[config.mk]
export PLATFORM = asap7
export DESIGN_NAME = fifo72_to_gmii
export DESIGN_NICKNAME = d
export VERILOG_FILES = /design/src/rtl/fifo72_to_gmii_pkg.sv /design/src/rtl/fifo72_to_gmii.sv
export SDC_FILE = /design/constraint.sdc
export NUM_CORES = 1
export LEC_CHECK = 0
export BUFFER_PORTS_ARGS = -buffer_cell BUFx4_ASAP7_75t_R
export CAP_MARGIN = 15
export CORE_AREA = 1.5 1.5 16.7 16.9
export CORNER = BC
export CTS_CLUSTER_DIAMETER = 25
export DETAILED_ROUTE_END_ITERATION = 8
export DIE_AREA = 0 0 18.2 18.4
export HOLD_SLACK_MARGIN = 6.0
export SLEW_MARGIN = 5
export SYNTH_ARGS = -nofsm -noshare
export SYNTH_HDL_FRONTEND = slang
export SYNTH_SLANG_ARGS = --single-unit
[constraint.sdc]
# times in ps, capacitances in fF
create_clock -name gmii_tx_clk -period 465 [get_ports gmii_tx_clk]
set_input_delay 46.5 -clock gmii_tx_clk [delete_from_list [all_inputs] [get_ports gmii_tx_clk]]
set_output_delay 46.5 -clock gmii_tx_clk [all_outputs]
set_load 1 [all_outputs]
[src/rtl/fifo72_to_gmii_pkg.sv]
// -----------------------------------------------------------------------------
// fifo72_to_gmii_pkg
// Word-layout constants and lane-extraction helpers shared by the
// FIFO-to-GMII serializer.
//
// FIFO word layout (72 bits):
//   [71:64] per-byte enable flags, bit 71 belongs to lane 0
//   [63:0]  eight data bytes, [63:56] is lane 0 (transmitted first)
// -----------------------------------------------------------------------------
package fifo72_to_gmii_pkg;

  localparam int DATA_W     = 64;
  localparam int FLAG_W     = 8;
  localparam int LANES      = 8;
  localparam int WORD_W     = DATA_W + FLAG_W;
  localparam int FLAG_MSB   = 71;
  localparam int FLAG_LSB   = 64;
  localparam int LANE_IDX_W = 3;

  localparam logic [LANE_IDX_W-1:0] LAST_LANE = LANE_IDX_W'(LANES - 1);

  // Data byte of the given lane; lane 0 is the most significant byte.
  function automatic logic [7:0] lane_byte(input logic [DATA_W-1:0]     data,
                                           input logic [LANE_IDX_W-1:0] lane);
    logic [DATA_W-1:0] shifted;
    shifted = data << {lane, 3'b000};
    return shifted[DATA_W-1 -: 8];
  endfunction

  // Enable flag of the given lane; lane 0 is the most significant flag bit.
  function automatic logic lane_flag(input logic [FLAG_W-1:0]     flags,
                                     input logic [LANE_IDX_W-1:0] lane);
    logic [FLAG_W-1:0] shifted;
    shifted = flags << lane;
    return shifted[FLAG_W-1];
  endfunction

endpackage : fifo72_to_gmii_pkg

[src/rtl/fifo72_to_gmii.sv]
// -----------------------------------------------------------------------------
// fifo72_to_gmii
// Drains a show-ahead 72-bit FIFO and emits one byte per gmii_tx_clk onto a
// GMII transmit interface. Each word carries 8 bytes plus 8 per-byte enable
// flags; flags pass straight through to gmii_tx_en, so framing, preamble and
// IFG live entirely in the FIFO contents. Back-to-back words stream with no
// gap (one pop every 8 clocks). On underrun the outputs go idle after the
// current word; the next word always starts at lane 0.
//
// Ports:
//   gmii_tx_clk  in   GMII TX clock, the only clock
//   sys_rst      in   synchronous active-high reset
//   dout[71:0]   in   FIFO show-ahead word (flags [71:64], data [63:0])
//   empty        in   FIFO empty; dout valid when low
//   rd_en        out  FIFO pop (combinational), consumed at the clock edge
//   rd_clk       out  FIFO read clock, equal to gmii_tx_clk
//   gmii_tx_en   out  GMII transmit enable (registered)
//   gmii_txd     out  GMII transmit data (registered)
// -----------------------------------------------------------------------------
module fifo72_to_gmii
  import fifo72_to_gmii_pkg::*;
(
  input  logic              gmii_tx_clk,
  input  logic              sys_rst,
  input  logic [WORD_W-1:0] dout,
  input  logic              empty,
  output logic              rd_en,
  output logic              rd_clk,
  output logic              gmii_tx_en,
  output logic [7:0]        gmii_txd
);

  logic [DATA_W-1:0]     data_q, data_d;
  logic [FLAG_W-1:0]     flag_q, flag_d;
  logic [LANE_IDX_W-1:0] cnt_q,  cnt_d;
  logic                  busy_q, busy_d;   // data_q still holds unsent bytes
  logic                  tx_en_q, tx_en_d;
  logic [7:0]            txd_q,  txd_d;

  assign rd_clk = gmii_tx_clk;

  // Pop when idle, or while the last lane goes out so the next word follows
  // without a gap. Reset masks the pop so reset never consumes a word.
  assign rd_en = !sys_rst && !empty && (!busy_q || (cnt_q == LAST_LANE));

  // NOTE: combinational next-state uses blocking '=' with a default for every
  // variable first, so no latch is inferred; the register block below uses
  // only non-blocking '<='.
  always_comb begin
    data_d  = data_q;
    flag_d  = flag_q;
    cnt_d   = cnt_q;
    busy_d  = busy_q;
    tx_en_d = 1'b0;
    txd_d   = 8'h00;

    if (busy_q) begin
      txd_d   = lane_byte(data_q, cnt_q);
      tx_en_d = lane_flag(flag_q, cnt_q);
      cnt_d   = cnt_q + 1'b1;              // wraps 7 -> 0 naturally
      if (cnt_q == LAST_LANE) begin
        busy_d = 1'b0;                     // overridden below if a load follows
      end
    end

    // A load may coincide with the last lane going out.
    if (rd_en) begin
      data_d = dout[DATA_W-1:0];
      flag_d = dout[FLAG_MSB:FLAG_LSB];
      cnt_d  = '0;
      busy_d = 1'b1;
    end
  end

  // NOTE: the word register is only 72 flops, not a memory array, so it is
  // cleared by reset along with the control state; a reset mid-word simply
  // abandons the remaining bytes.
  always_ff @(posedge gmii_tx_clk) begin
    if (sys_rst) begin
      data_q  <= '0;
      flag_q  <= '0;
      cnt_q   <= '0;
      busy_q  <= 1'b0;
      tx_en_q <= 1'b0;
      txd_q   <= 8'h00;
    end else begin
      data_q  <= data_d;
      flag_q  <= flag_d;
      cnt_q   <= cnt_d;
      busy_q  <= busy_d;
      tx_en_q <= tx_en_d;
      txd_q   <= txd_d;
    end
  end

  assign gmii_tx_en = tx_en_q;
  assign gmii_txd   = txd_q;

endmodule : fifo72_to_gmii

==> metrics, run 1 <==
CP endpoint kind primary output; Hold/Removal Path Class input port to flip-flop; routed len/inst 2.23 um; static leakage 40.6 nW; final setup violation count 0; clock skew 2.62 ps; Comb power frac 0.223; M4 wire len 111 um; CP max FO 25; die footprint 335 um^2; worst endpoint required time 419 ps; # hold bufs at CTS 0; Final Net Count 543; Seq. cell area 24.8 um^2; synth warn 1; Slew Limit Headroom 0.435; most common cell after layout, fill and taps aside BUFx4; Ant. Diodes 0; DRC Markers 0; post-DR vias/cell 6.40; Total GRT Usage 0.0475; Layout area overhead 19.6%; cts bufs inserted 9; DP Area 65.6 um^2; status finished clean; Pre-antenna DRT Iters 4; pin count of the biggest net entering global routing 64; multi-input logic area 27.3 um^2; Least-Margin Pin Slew 181 ps; count of pins over their slew limit 0; Root Driver BUFx4; Antenna Violating Nets Remaining 0; Flop pwr share 0.484; Filler cells 1,059; total net switching power 176 uW; Finished Layout Cells 584; Worst Path Arrival 317 ps; share of cells above drive strength 1 0.468; IO Port Bufs 85; routability cong. 0.511; startpoint type of the worst setup path flip-flop; Cell variety after synth 21; CP Class flip-flop to primary output; cts repair resizes 0; vias in the first global route 3,613; die height 18.4 um; DR vias 3,740; max frequency 2.75 GHz; M2 WL 542 um; Pwr Density 9960 nW/um^2; routed wire length 1300 um; post-DP HPWL 987 um; first-pass GRT wire length 1960 um; Post-Place Cells 569; Netlist Area Pre-Place 56.4 um^2; gate count of the mapped netlist 407; #FFs+latches synth 85; Syn Area/Cell 0.138 um^2; number of max-cap violations 0; clock-pin slew on the worst setup and hold paths 19 ps; most frequent cells in the layout BUFx4, DFFHQNx1, OAI21x1, OA21x2, AO21x1; remaining global-route overflow 0; setup TNS 0 ps; num rows 56; Core Region 229 um^2; hold violation count in the final report 0; CTS tree done; die width 18.2 um; fin area 67.4 um^2; Final min period 364 ps; fin crit share 0.782; part of the Yosys area used for sequential elements 0.440; syn_nets 482; clk buf depth 2; DR iter-0 viols 119; Initial Util 0.246; DR WL M3 568 um; Top-Level Pins 86; RSZ-0062 raised after global routing false; worst skew pair latency 48 ps; Peak VDD IR 2.92 mV; post-CTS setup buffer count 0; Switching Share 0.262; clock share of power 0.292; H-Tree Depth 3; internal power 495 uW
[final timing paths]
| path | startpoint | cells past startpoint | end | slack, ps |
|---|---|---|---|---|
| worst max-delay path | cnt_q[2] | 4 | rd_en | 101 |
| worst min-delay path | dout[54] | 2 | data_q[54] | 15 |
| worst max register to register | cnt_q[2] | 4 | data_q[40] | 146 |
| worst min register to register | data_q[8] | 2 | data_q[8] | 45 |
[critical path, stage by stage (launching register included)]
cell,delay (ps)
DFFHQNx1,90
NOR3x2,26
OAI21x1,83
INVx2,35
BUFx4,32
[layout make-up]
class,count,share of cell area
Clock buffer,14,0.0266
Clock inverter,2,0.00216
Inverter,22,0.0147
Multi-Input combinational cell,260,0.405
Sequential cell,85,0.368
Tap cell,112,0.0485
Timing Repair Buffer,89,0.135
[through the flow]
stage,worst slack [ps],utilization,power (mW),hold WS (ps)
global placement,155,0.286,0.489,45.2
finish,101,0.294,0.671,15.3
detailed placement,153,0.286,0.491,45.6
CTS,97.6,0.294,0.675,13.5
floorplan,175,-,0.452,43.9
global route,85.9,0.294,0.690,11.2
[flip-flops by register name (all words and copies together) (netlist names)]
signal	count
gmii_tx_en	1
busy_q	1
cnt_q	3
gmii_txd	8
data_q	64
flag_q	8
[synthesized netlist by cell type]
cell | count | area share
AND3x1 | 11 | 0.017
AOI22x1 | 9 | 0.023
NOR3x2 | 1 | 0.0052
AND4x1 | 1 | 0.0018
INVx1 | 20 | 0.016
OA21x2 | 66 | 0.12
BUFx3 | 5 | 0.0078
DFFHQNx1 | 85 | 0.44
INVx2 | 2 | 0.0021
NOR3x1 | 1 | 0.0028
BUFx2 | 29 | 0.038
BUFx6f | 2 | 0.0052
BUFx4f | 4 | 0.0083
XOR2x2 | 1 | 0.0028
NOR2x1 | 4 | 0.0062
OA211x2 | 18 | 0.037
NAND2x1 | 9 | 0.014
OAI21x1 | 74 | 0.15
AO21x1 | 36 | 0.056
OR3x1 | 1 | 0.0016
AND2x2 | 28 | 0.043
[power by group through the flow]
stage	Combinational, mW	Clock (mW)	Sequential (mW)
2_1_floorplan	0.117	0.00414	0.332
3_3_place_gp	0.148	0.00641	0.335
3_5_place_dp	0.149	0.00641	0.335
4_1_cts	0.150	0.200	0.325
5_1_grt	0.156	0.208	0.326
6_report	0.150	0.196	0.325
[kinds of logic after synthesis]
family | share of synthesized area
simple gates | 0.0921
compound gates | 0.389
xor+xnor | 0.00285
buf+inv | 0.0763
flops | 0.440
[routing by layer]
layer	global-route usage	part of all wire
M7	0	0
M6	0	0
M5	0.0227	0.060
M4	0.0237	0.085
M3	0.0814	0.44
M2	0.108	0.42
Power figures use the tool's default switching activity.
==> run 2: changes to the inputs <==
Clock period 465 ps to 320 ps, I/O delays scaled along.
==> metrics, run 2 (synthesized netlist as in run 1, its figures left out) <==
CP max FO 35; Final Net Count 618; Final Core Density 0.318; Post-Place Cells 571; Root Driver BUFx4; Hold/Removal Path Class input port to flip-flop; FF-to-FF path depth 5; clock skew 3.64 ps; cts bufs inserted 9; Finished Layout Cells 660; post-DR vias/cell 6.19; die footprint 335 um^2; Pre-antenna DRT Iters 3; post-CTS setup buffer count 0; status finished clean; Initial Util 0.246; vias in the first global route 4,008; Core Region 229 um^2; DR iter-0 viols 117; static leakage 44.0 nW; die height 18.4 um; Min Hold Slack 11.5 ps; routability cong. 0.521; number of max-cap violations 0; fin crit share 0.883; Antenna Violating Nets Remaining 0; remaining global-route overflow 0; M2 WL 561 um; Total GRT Usage 0.0478; die width 18.2 um; Top-Level Pins 86; worst skew pair latency 49 ps; CP endpoint kind primary output; setup TNS 0 ps; DR WL M3 562 um; num rows 56; fin worst setup slack 37.6 ps; Peak VDD IR 3.43 mV; RSZ-0062 raised after global routing false; worst endpoint required time 288 ps; Worst Path Arrival 250 ps; post-DP HPWL 979 um; share of cells above drive strength 1 0.542; Ant. Diodes 0; H-Tree Depth 3; routed wire length 1280 um; Place WS 66.5 ps; CP Class flip-flop to primary output; clock-pin slew on the worst setup and hold paths 20 ps; Top reg by flops data_q; number of flip-flops in the largest register 64; routed len/inst 1.94 um; WHS Path Cells 3; first-pass GRT wire length 2020 um; DRC Markers 0; count of pins over their slew limit 0; most frequent cells in the layout BUFx4, DFFHQNx1, OAI21x1, BUFx2, OA21x2; Final min period 282 ps; hold violation count in the final report 0; Least-Margin Pin Slew 132 ps; DR vias 4,084; Layout area overhead 29.4%; clk buf depth 2; pin count of the biggest net entering global routing 59; final setup violation count 0; max frequency 3.54 GHz; Slew Limit Headroom 0.588; most common cell after layout, fill and taps aside BUFx4; M4 wire len 95 um; CTS tree done; startpoint type of the worst setup path flip-flop; Pwr Density 13,700 nW/um^2; IO Port Bufs 85
run 2: cell types whose count changed in the layout (fill, tap and decap cells not counted):
| cell | previous run | this run |
|---|---|---|
| BUFx4f | 0 | 4 |
| BUFx3 | 3 | 6 |
| BUFx24 | 0 | 1 |
| BUFx12 | 3 | 0 |
| INVx3 | 2 | 1 |
| BUFx2 | 1 | 74 |
| BUFx6f | 2 | 1 |
run 2: what timing repair did:
action                                 CTS  global route
resized for setup                        0             0
endpoints found under the hold margin   73             0
hold buffers                            73             0
run 2: cell type report:
class                      instances  area [um^2]
fill                            1092          156
multi-input combinational        260         27.3
sequential                        85         24.8
timing repair buffer             164         14.6
tap                              112         3.27
clock buffer                      16         2.00
inverter                          22        0.991
clock inverter                     1       0.0729
run 2: final timing paths:
kind | slack (ps) | startpoint | endpoint
max | 38 | busy_q | rd_en
min | 11 | dout[54] | data_q[54]
max reg2reg | 80 | cnt_q[0] | gmii_txd[7]
min reg2reg | 46 | data_q[10] | data_q[10]
run 2: power by group:
part | total [mW] | switching, mW | internal, mW
Combinational | 0.236 | 0.0924 | 0.144
Sequential | 0.472 | 0.0273 | 0.445
Clock | 0.294 | 0.143 | 0.151
run 2: worst max-delay path: stages, from the launching register on:
cell and delay, ps:
DFFHQNx1 62, OAI21x1 26, BUFx3 42, INVx2 27, BUFx4 28
run 2: per-layer routing:
layer / up-vias / share of wire / global-route usage
M7: - / 0 / 0
M6: 0 / 0 / 0
M5: 0 / 0.048 / 0.0209
M4: 57 / 0.074 / 0.0170
M3: 185 / 0.44 / 0.0822
M2: 2163 / 0.44 / 0.117
M1: 1679 / - / -
run 2: through the flow:
stage	total power [mW]	area, um^2
after floorplan	0.657	56.4
after global placement	0.710	65.7
after detailed placement	0.712	65.7
after CTS	1.01	73.0
after global routing	1.03	73.0
final	1.00	73.0
